`src/rtl/data_mem_lsu.sv`:
```
// Load/store unit between execute and a byte-laned synchronous data memory.
// Optional macro LSU_MISALIGN_TRAP_EN rejects misaligned half/word accesses instead of aligning them.
module data_mem_lsu #(
  parameter int WIDTH = 15
) (
  input  logic              clk,
  input  logic              rst,
  input  logic              req_valid,
  output logic              req_ready,
  input  logic              req_write,
  input  logic [1:0]        req_size,
  input  logic              req_unsigned,
  input  logic [31:0]       req_addr,
  input  logic [31:0]       req_wdata,
  output logic              resp_valid,
  output logic [31:0]       resp_rdata,
  output logic              resp_misaligned,
  output logic [WIDTH-3:0]  mem_address,
  output logic              mem_write_enable,
  output logic [3:0]        mem_mask_byte,
  output logic [31:0]       mem_write_data,
  input  logic [31:0]       mem_read_data,
  output logic [1:0]        dbg_state
);

  typedef enum logic [1:0] {IDLE, ACCESS, CAPTURE, RESP} state_t;

  // Handshake: a request transfers on a rising edge where req_valid && req_ready;
  // resp_valid is a single-cycle pulse with no back-pressure.
  state_t      state;
  logic        write_q;
  logic        unsigned_q;
  logic [1:0]  size_q;
  logic [1:0]  off_q;

  logic        accept;
  logic        misaligned;
  logic [1:0]  off_c;
  logic [3:0]  mask_c;
  logic [31:0] wdata_c;
  logic [31:0] shifted;
  logic [31:0] load_c;
  logic        unused_addr_bits;

  assign accept           = req_valid && req_ready;
  assign req_ready        = (state == IDLE);
  assign dbg_state        = state;
  assign unused_addr_bits = ^req_addr[31:WIDTH];

`ifdef LSU_MISALIGN_TRAP_EN
  assign misaligned = ((req_size == 2'b01) && req_addr[0]) ||
                      (req_size[1] && (req_addr[1:0] != 2'b00));
`else
  assign misaligned = 1'b0;
`endif

  // Effective byte offset: halves and words are forced onto natural alignment.
  always_comb begin
    off_c   = 2'b00;
    mask_c  = 4'b1111;
    wdata_c = req_wdata;
    case (req_size)
      2'b00: begin
        off_c   = req_addr[1:0];
        mask_c  = 4'b0001 << req_addr[1:0];
        wdata_c = {4{req_wdata[7:0]}};
      end
      2'b01: begin
        off_c   = {req_addr[1], 1'b0};
        mask_c  = 4'b0011 << {req_addr[1], 1'b0};
        wdata_c = {2{req_wdata[15:0]}};
      end
      default: begin
        off_c   = 2'b00;
        mask_c  = 4'b1111;
        wdata_c = req_wdata;
      end
    endcase
  end

  assign shifted = mem_read_data >> {off_q, 3'b000};

  always_comb begin
    load_c = shifted;
    case (size_q)
      2'b00:   load_c = unsigned_q ? {24'b0, shifted[7:0]}
                                   : {{24{shifted[7]}}, shifted[7:0]};
      2'b01:   load_c = unsigned_q ? {16'b0, shifted[15:0]}
                                   : {{16{shifted[15]}}, shifted[15:0]};
      default: load_c = shifted;
    endcase
  end

  always_ff @(posedge clk or posedge rst) begin
    if (rst) begin
      state            <= IDLE;
      write_q          <= 1'b0;
      unsigned_q       <= 1'b0;
      size_q           <= 2'b00;
      off_q            <= 2'b00;
      resp_valid       <= 1'b0;
      resp_rdata       <= 32'b0;
      resp_misaligned  <= 1'b0;
      mem_address      <= '0;
      mem_write_enable <= 1'b0;
      mem_mask_byte    <= 4'b0;
      mem_write_data   <= 32'b0;
    end else begin
      // The memory command exists only during ACCESS.
      resp_valid       <= 1'b0;
      mem_address      <= '0;
      mem_write_enable <= 1'b0;
      mem_mask_byte    <= 4'b0;
      mem_write_data   <= 32'b0;
      case (state)
        IDLE: begin
          if (accept) begin
            write_q    <= req_write;
            unsigned_q <= req_unsigned;
            size_q     <= req_size;
            off_q      <= off_c;
            if (misaligned) begin
              state           <= RESP;
              resp_valid      <= 1'b1;
              resp_rdata      <= 32'b0;
              resp_misaligned <= 1'b1;
            end else begin
              state       <= ACCESS;
              mem_address <= req_addr[WIDTH-1:2];
              if (req_write) begin
                mem_write_enable <= 1'b1;
                mem_mask_byte    <= mask_c;
                mem_write_data   <= wdata_c;
              end
            end
          end
        end
        ACCESS: begin
          if (write_q) begin
            state           <= RESP;
            resp_valid      <= 1'b1;
            resp_rdata      <= 32'b0;
            resp_misaligned <= 1'b0;
          end else begin
            state <= CAPTURE;
          end
        end
        CAPTURE: begin
          state           <= RESP;
          resp_valid      <= 1'b1;
          resp_rdata      <= load_c;
          resp_misaligned <= 1'b0;
        end
        RESP: state <= IDLE;
        default: state <= IDLE;
      endcase
    end
  end

endmodule
```
`config.mk`:
```
export PLATFORM = asap7
export DESIGN_NAME = data_mem_lsu
export DESIGN_NICKNAME = d
export VERILOG_FILES = /design/src/rtl/data_mem_lsu.sv
export SDC_FILE = /design/constraint.sdc
export NUM_CORES = 1
export LEC_CHECK = 0
export BUFFER_PORTS_ARGS = -buffer_cell BUFx2_ASAP7_75t_R
export CAP_MARGIN = 10
export CORE_MARGIN = 1
export CORE_UTILIZATION = 30
export CORNER = TC
export DETAILED_ROUTE_END_ITERATION = 16
export MAX_ROUTING_LAYER = M5
export SLEW_MARGIN = 20
export SYNTH_ARGS = -nofsm -noshare
export SYNTH_HDL_FRONTEND = slang
export SYNTH_SLANG_ARGS = --single-unit
```
`constraint.sdc`:
```
# times in ps, capacitances in fF
create_clock -name clk -period 250 [get_ports clk]
set_clock_uncertainty 15 [all_clocks]
set_input_delay 12.5 -clock clk [delete_from_list [all_inputs] [get_ports clk]]
set_output_delay 12.5 -clock clk [all_outputs]
set_load 1 [all_outputs]
```
==> results_dict.tcl, run 1 <==
set metrics [dict create \
    status "finished with violations" \
    violations "setup timing" \
    synth_top_area_share_pct 50.9 \
    synth_async_sr_flop_share_pct 100 \
    p_int_w 0.00108 \
    period_share_pct 109 \
    clock_path_buffers 2 \
    first_pass_iters 5 \
    critPathMaxFanout 8 \
    die_x_um 17.0 \
    portBuffers 171 \
    drt_iter0_markers 186 \
    post-route-drc-count 0 \
    hp-class "input port to register" \
    dieArea_um2 290 \
    overflow 0 \
    clock_latency_ps 66 \
    yosys-top-cells-area "DFFASRHQNx1, AND2x2, AO21x1" \
    core_area_um2 222 \
    synth-compound-area-share_pct 20.0 \
    m3_length_mm 1.00 \
    slew_headroom_pct 66.4 \
    grt_usage_pct 11.2 \
    place_area_um2 88.5 \
    cp_data_required_time_ps 284 \
    cts_tree "done" \
    cts_sinks 91 \
    power_switching_w 0.000666 \
    num_rows 55 \
    grt_start_max_net_pins 58 \
    routabilityCongestion 0.645 \
    grt_pass1_vias 5936 \
    yosys.area.top_type "DFFASRHQNx1" \
    grt_pass1_wl_mm 3.09 \
    drv_slew 0 \
    syn_area_per_cell_um2 0.140 \
    ant_nets 0 \
    syn_to_final_growth_pct 55.8 \
    yosysWarnings 1 \
    worst-slew-pin-transition_ps 108 \
    cp-end-kind "register" \
    power_frac_seq_pct 28.5 \
    synthXorXnorAreaFrac_pct 0 \
    routed_wl_mm 2.06 \
    setup_viol 30 \
    syn_area_um2 67.7 \
    route.layer.m2.wl_um 731 \
    nets 1067 \
    clkSlewWorstSetupHoldPaths_ps 30 \
    wl_per_cell_um 1.91 \
    synthAdderAreaFrac_pct 0 \
    layout_min_cycle_time_ps 272 \
    synthCells 483 \
    io_pins 190 \
    place_hpwl_mm 1.42 \
    root_buffer "BUFx4" \
    power_density_nw_per_um2 16600 \
    synth-simple-area-share_pct 18.6 \
    finalWorstSetupSlack_ps -21.6 \
    critPathLaunchType "register" \
    switching_share_pct 38.0 \
    via_per_inst 5.87 \
    arrival_ps 306 \
    cts_made_buffers 9 \
    p_leak_nw 81.1 \
    diodes 0 \
    clock_power_share_pct 14.7 \
    ys_ff_latch 91 \
    synth.distinct_cells 31 \
    max_cap_violations 0 \
    ys.flop_type "DFFASRHQNx1" \
    h-tree-depth 3 \
    final_util_pct 47.5 \
    m4WireLength_um 259 \
    comb_power_share_pct 56.8 \
    finalInstanceArea_um2 106 \
    crit_type "register to register" \
    whs_ps 1.81 \
    hold_viol_final 0 \
    final_layout_size_suffix_gt1_share_pct 58.2 \
    via_count 6332 \
    setup_tns_ps -464 \
    rsz0062_at_grt "yes" \
    worst_ir_drop_vdd_v 0.00589 \
    initial_core_util_pct 30.5 \
    r2r_slack_ps -22 \
    yosysSeqAreaShare_pct 50.9 \
    fmax_mhz 3680 \
    die_height_um 17.0 \
    synth_comb_area_leader "compound AO/OA/AOI/OAI gates" \
]
## critical path: stages, from the launching register on
cell,delay [ps]
DFFASRHQNx1,63
BUFx6f,25
AND2x4,19
AO21x1,18
AO211x2,31
AND4x2,50
AO221x2,30
## metrics by stage
step	std cells	setup slack [ps]	total power, W
6_report	1079	-21.6	0.00175
5_1_grt	1079	-26.6	0.00183
4_1_cts	1054	-17.0	0.00174
3_5_place_dp	861	-23.8	0.00142
3_3_place_gp	861	-21.9	0.00141
2_1_floorplan	573	-24.8	0.00116
## synthesized netlist by cell type, types with 2 or more instances
library cell / number
AO221x2: 16
AND2x2: 80
AND3x1: 14
OA21x2: 6
OA211x2: 18
OR3x1: 10
INVx2: 2
OR2x2: 10
AO21x1: 54
AND4x2: 2
AOI21x1: 16
BUFx2: 18
INVx1: 98
AO32x1: 8
DFFASRHQNx1: 91
NAND2x1: 18
AND4x1: 2
BUFx3: 3
BUFx12f: 2
BUFx6f: 3
AO21x2: 2
## flip-flops by register name, indices dropped and copies added, names as in the netlist, 2 cells and up
signal and flops:
off_q 2, size_q 2, resp_rdata 32, mem_address 13
dbg_state 2, mem_mask_byte 4, mem_write_data 32
## routing by layer
metal	GRT usage (%)	vias to the layer above	share of wire, %
M5	2.09	0	3.2
M6	-	0	0
M1	-	2423	-
M4	2.94	77	13
M3	17.6	458	49
M2	19.5	3374	35
M7	-	-	0
## final timing paths
kind,startpoint,end,cells after the start
max,off_q[0],resp_rdata[17],6
min,req_unsigned,unsigned_q,5
max reg2reg,off_q[0],resp_rdata[17],6
min reg2reg,resp_rdata[4],resp_rdata[4],2
max in group asynchronous,rst,resp_rdata[14],7
min in group asynchronous,rst,mem_write_data[27],7
## power by group through the flow
stage / clock network [W] / logic, W / registers (W)
finish: 0.000257 / 0.000994 / 0.000500
global route: 0.000273 / 0.00105 / 0.000505
CTS: 0.000262 / 0.000980 / 0.000500
detailed placement: 0 / 0.000908 / 0.000511
global placement: 0 / 0.000903 / 0.000510
floorplan: 0 / 0.000645 / 0.000515
## repair_timing
item | 4_1_cts | 5_1_grt
cloned | 1 | 0
endpoints found under the hold margin | 171 | 25
endpoints found under the setup margin | 32 | 35
hold buffers | 176 | 24
setup buffers | 0 | 1
resized for setup | 6 | 7
pin swaps | 1 | 4
## placed cells by master (no fill, tap or decap), drive strengths merged
master,n
AOI21,16
OA211,18
AO221,16
OA21,6
NAND3,1
NAND2,19
AND3,15
AND4,5
AO32,8
AND2,80
OA222,1
OR2,10
DFFASRHQN,91
TIELO,1
AO211,1
CKINVDC,1
BUF,415
INV,106
OAI21,1
AO21,56
OR3,10
NOR2,1
TIEHI,91
## final cells by class
cell class	instances	area [um2]
clock inverter	6	0.787
fill	1140	117
tap	110	3.21
multi-input combinational	264	26.3
inverter	101	4.53
clock buffer	10	1.09
sequential	91	34.5
timing repair buffer	405	31.0
tie	92	4.02
## logic make-up (layout without fill, tap and decap cells)
logic type / Yosys count / count (layout)
and+or+nand+nor: 140 / 141
buffers and inverters: 127 / 522
AOI/OAI and AO/OA: 123 / 123
DFF: 91 / 91
other: 2 / 92
Note: power is estimated with default switching activity, not from simulation.
==> inputs of run 2 (changes only) <==
RECOVER_POWER = 25   (was default)
==> run 2 against run 1 <==
The run still ends with setup timing unresolved. Utilization fell by 0.052 points. Largest cell class unchanged. Critical path type unchanged. Combinational power barely moved. Highest routed layer unchanged. Global-route usage did not move. Sequential cell count did not move.
==> results_dict.tcl, run 2 (same netlist as run 1, synthesis figures left out) <==
set metrics [dict create \
    reg.largest.list "mem_write_data (32), resp_rdata (32), mem_address (13)" \
    root_buffer "BUFx4" \
    worst_ir_drop_vdd_v 0.00589 \
    r2r_slack_ps -22 \
    clock_path_buffers 2 \
    drt_iter0_markers 186 \
    status "finished with violations" \
    ant_nets 0 \
    final_layout_size_suffix_gt1_share_pct 58.1 \
    clock_latency_ps 66 \
    period_share_pct 109 \
    p_int_w 0.00108 \
    route.layer.m2.wl_um 731 \
    max_cap_violations 0 \
    core_area_um2 222 \
    initial_core_util_pct 30.5 \
    via_per_inst 5.87 \
    grt_pass1_vias 5936 \
    die_height_um 17.0 \
    setup_viol 30 \
    dp.cells 861 \
    crit_type "register to register" \
    hold_depth 5 \
    p_leak_nw 80.9 \
    finalWorstSetupSlack_ps -21.6 \
    via_count 6330 \
    layout_commonest_cell "BUFx2" \
    critPathMaxFanout 8 \
    hp-class "input port to register" \
    rsz0062_at_grt "yes" \
    diodes 0 \
    h-tree-depth 3 \
    layout_common_cells "BUFx2, INVx1, DFFASRHQNx1, TIEHIx1, AND2x2" \
    slew_headroom_pct 21.3 \
    syn_to_final_growth_pct 55.6 \
    clock_power_share_pct 14.7 \
    io_pins 190 \
    routed_wl_mm 2.06 \
    fmax_mhz 3680 \
    first_pass_iters 5 \
    stdcell_count 1079 \
    grt_pass1_wl_mm 3.09 \
    worst-slew-pin-transition_ps 252 \
    grt_start_max_net_pins 58 \
    violations "setup timing" \
    r2r_cells 6 \
    power_density_nw_per_um2 16600 \
    portBuffers 171 \
    switching_share_pct 38.0 \
    cts_made_buffers 9 \
    m4WireLength_um 259 \
    nets 1067 \
    clkSlewWorstSetupHoldPaths_ps 30 \
    critPathLaunchType "register" \
    wl_per_cell_um 1.91 \
    routabilityCongestion 0.645 \
    cts_tree "done" \
    drv_slew 0 \
    layout_min_cycle_time_ps 272 \
    fillers 1138 \
    cp_data_required_time_ps 284 \
    cp-end-kind "register" \
    grt_usage_pct 11.2 \
    arrival_ps 306 \
    hold_viol_final 0 \
    die_x_um 17.0 \
    m3_length_mm 1.00 \
    post-route-drc-count 0 \
    power_frac_seq_pct 28.6 \
    cts_sinks 91 \
    num_rows 55 \
    setup_tns_ps -464 \
    place_hpwl_mm 1.42 \
    final_util_pct 47.4 \
    power_switching_w 0.000666 \
    whs_ps 1.81 \
    dieArea_um2 290 \
    comb_power_share_pct 56.7 \
    overflow 0 \
]
-- run 2: metal layers --
| metal | GRT usage, % | up-vias | part of all wire (%) |
|---|---|---|---|
| M2 | 19.5 | 3372 | 35 |
| M7 | - | - | 0 |
| M1 | - | 2423 | - |
| M3 | 17.6 | 458 | 49 |
| M5 | 2.09 | 0 | 3.2 |
| M4 | 2.94 | 77 | 13 |
| M6 | - | 0 | 0 |
-- run 2: critical path, cell delays in order (launching register included) --
cell and delay [ps]:
DFFASRHQNx1 63, BUFx6f 25, AND2x4 19, AO21x1 18, AO211x2 31, AND4x2 50, AO221x2 30
-- run 2: final cells by class --
type	instances	area [um2]	share of cell area, %
clock buffer	10	1.09	1.04
tie	92	4.02	3.82
timing repair buffer	405	30.9	29.3
multi-input combinational	264	26.3	25.0
sequential	91	34.5	32.7
tap	110	3.21	3.04
inverter	101	4.51	4.28
clock inverter	6	0.787	0.747
-- run 2: final timing paths --
kind	start	endpoint
worst min-delay path	req_unsigned	unsigned_q
max in group asynchronous	rst	resp_rdata[14]
worst min register to register	resp_rdata[4]	resp_rdata[4]
worst max register to register	off_q[0]	resp_rdata[17]
worst max-delay path	off_q[0]	resp_rdata[17]
min in group asynchronous	rst	mem_write_data[27]
-- run 2: repair_timing --
action,CTS,global route
setup buffers,0,1
hold buffers,176,24
setup endpoints to repair,32,35
hold endpoints to repair,171,25
resized for setup,6,7
cloned,1,0
pin swaps,1,4
-- run 2: metrics by stage --
stage / setup slack [ps] / power [W] / instance area (um2)
after CTS: -17.0 / 0.00174 / 103
after global placement: -21.9 / 0.00141 / 88.5
after detailed placement: -23.8 / 0.00142 / 88.5
after floorplan: -24.8 / 0.00116 / 71.8
final: -21.6 / 0.00175 / 105
after global routing: -26.6 / 0.00182 / 105
-- run 2: power groups by stage --
stage,registers [W],logic [W],clock network [W]
after CTS,0.000500,0.000980,0.000262
after global routing,0.000506,0.00105,0.000273
final,0.000500,0.000993,0.000257
after floorplan,0.000515,0.000645,0
after global placement,0.000510,0.000903,0
after detailed placement,0.000511,0.000908,0
==> inputs of run 3 (changes only) <==
CELL_PAD_IN_SITES_DETAIL_PLACEMENT = 0   (was default)
CELL_PAD_IN_SITES_GLOBAL_PLACEMENT = 1   (was default)
PLACE_DENSITY_LB_ADDON = 0.1   (was default)
SLEW_MARGIN = default   (was 20)
==> run 3 against run 2 <==
The flow still finishes with violations (setup timing). Total power up 5.0%. Worst hold slack better by 4.7 ps. Non-clock buffer count up 23. Routed wire length up 2.2%. Cell count up 2.1%. Critical path depth unchanged. Sequential power about the same. Die area unchanged. First-iteration DRC count down 35%. Cell area up 2.5%. Global-route usage up 0.11 points.
==> results_dict.tcl, run 3 (same netlist as run 1, synthesis figures left out) <==
set metrics [dict create \
    cp_data_required_time_ps 284 \
    rsz0062_at_grt "yes" \
    routabilityCongestion 0.608 \
    violations "setup timing" \
    drt_iter0_markers 121 \
    dieArea_um2 290 \
    max_cap_violations 0 \
    die_x_um 17.0 \
    post-route-drc-count 0 \
    worst-slew-pin-transition_ps 159 \
    overflow 0 \
    io_pins 190 \
    critPathLaunchType "register" \
    layout_commonest_cell "BUFx2" \
    p_int_w 0.00115 \
    grt_pass1_vias 6245 \
    reg.largest.list "mem_write_data (32), resp_rdata (32), mem_address (13)" \
    dp.cells 866 \
    place_hpwl_mm 1.47 \
    r2r_cells 6 \
    arrival_ps 305 \
    portBuffers 171 \
    m4WireLength_um 162 \
    slew_headroom_pct 50.3 \
    cp-end-kind "register" \
    m3_length_um 953 \
    layout_common_cells "BUFx2, INVx1, DFFASRHQNx1, TIEHIx1, AND2x2" \
    initial_core_util_pct 30.5 \
    final_util_pct 48.6 \
    final_layout_size_suffix_gt1_share_pct 59.3 \
    clkSlewWorstSetupHoldPaths_ps 29 \
    fmax_mhz 3690 \
    cts_tree "done" \
    finalWorstSetupSlack_ps -21.0 \
    setup_viol 30 \
    nets 1090 \
    hold_depth 6 \
    core_area_um2 222 \
    diodes 0 \
    cts_sinks 91 \
    via_per_inst 5.85 \
    die_height_um 17.0 \
    grt_start_max_net_pins 36 \
    seq_area_um2 34.5 \
    root_buffer "BUFx4" \
    power_density_nw_per_um2 17000 \
    h-tree-depth 3 \
    worst_ir_drop_vdd_v 0.00466 \
    switching_share_pct 37.3 \
    cts_made_buffers 9 \
    crit_type "register to register" \
    wl_per_cell_um 1.91 \
    num_rows 55 \
    critPathMaxFanout 8 \
    ant_nets 0 \
    hold_viol_final 0 \
    drv_slew 0 \
    first_pass_iters 4 \
    pre_cts_ws_ps -32.9 \
    layout_min_cycle_time_ps 271 \
    grt_usage_pct 11.3 \
    route.layer.m2.wl_um 881 \
    clock_power_share_pct 13.8 \
    p_leak_nw 84.8 \
    via_count 6445 \
    period_share_pct 108 \
    multi_input_area_um2 26.9 \
    routed_wl_mm 2.11 \
    status "finished with violations" \
    clock_path_buffers 2 \
    fillers 1276 \
    grt_pass1_wl_mm 3.17 \
    clock_latency_ps 66 \
    syn_to_final_growth_pct 59.5 \
    power_frac_seq_pct 27.1 \
    comb_power_share_pct 59.1 \
    stdcell_count 1102 \
    power_switching_w 0.000685 \
    hp-class "input port to register" \
]
-- run 3: cell count changes in the layout (fill, tap and decap cells not counted), sizes merged --
cell and change:
BUF +25, INV -2
-- run 3: worst paths after layout --
path                                      endpoint  slack (ps)               from
worst max-delay path                resp_rdata[19]         -21           off_q[0]
worst min-delay path                resp_rdata[12]           7  mem_read_data[12]
worst max register to register      resp_rdata[19]         -21           off_q[0]
worst min register to register       resp_rdata[4]          52      resp_rdata[4]
max in group asynchronous           resp_rdata[30]         125                rst
min in group asynchronous       mem_write_data[27]          30                rst
-- run 3: area by class of cell --
cell class | instances | area share [%]
clock inverters | 4 | 0.567
multi-input cells | 264 | 24.9
tie cells | 92 | 3.73
clock buffers | 12 | 1.15
well taps | 110 | 2.97
repair buffers | 428 | 30.6
inverters | 101 | 4.14
flip-flops and latches | 91 | 31.9
-- run 3: per-layer routing --
layer / GRT usage, % / vias up / share of wire (%)
M7: - / - / 0
M6: - / 0 / 0
M5: 3.21 / 0 / 5.2
M4: 2.30 / 115 / 7.7
M3: 16.5 / 379 / 45
M2: 20.8 / 3482 / 42
M1: - / 2469 / -
-- run 3: through the flow --
step / cell area (um2) / TNS, ps / total power (W) / hold WS [ps]
6_report: 108 / -450 / 0.00184 / 6.51
3_5_place_dp: 88.8 / -882 / 0.00143 / 21.2
5_1_grt: 108 / -583 / 0.00191 / 2.86
3_3_place_gp: 88.8 / -816 / 0.00143 / 21.2
2_1_floorplan: 71.8 / -409 / 0.00116 / -0.162
4_1_cts: 105 / -759 / 0.00179 / -10.4
-- run 3: repair_timing --
| item | CTS | global route |
|---|---|---|
| endpoints found under the hold margin | 116 | 30 |
| resized for setup | 19 | 10 |
| endpoints found under the setup margin | 48 | 48 |
| hold buffers | 178 | 29 |
| setup buffers | 3 | 6 |
| cloned | 3 | 1 |
| pin swaps | 17 | 4 |
-- run 3: worst max-delay path: stages, from the launching register on --
cell         delay (ps)
DFFASRHQNx1          62
BUFx6f               23
AND2x2               20
AO21x1               19
AO211x2              33
AND4x2               51
AO221x2              31
-- run 3: power by group through the flow --
stage	Combinational, W	Clock [W]	Sequential, W
global route	0.00114	0.000272	0.000503
global placement	0.000911	0	0.000517
CTS	0.00102	0.000260	0.000507
detailed placement	0.000915	0	0.000517
floorplan	0.000645	0	0.000515
finish	0.00109	0.000254	0.000498
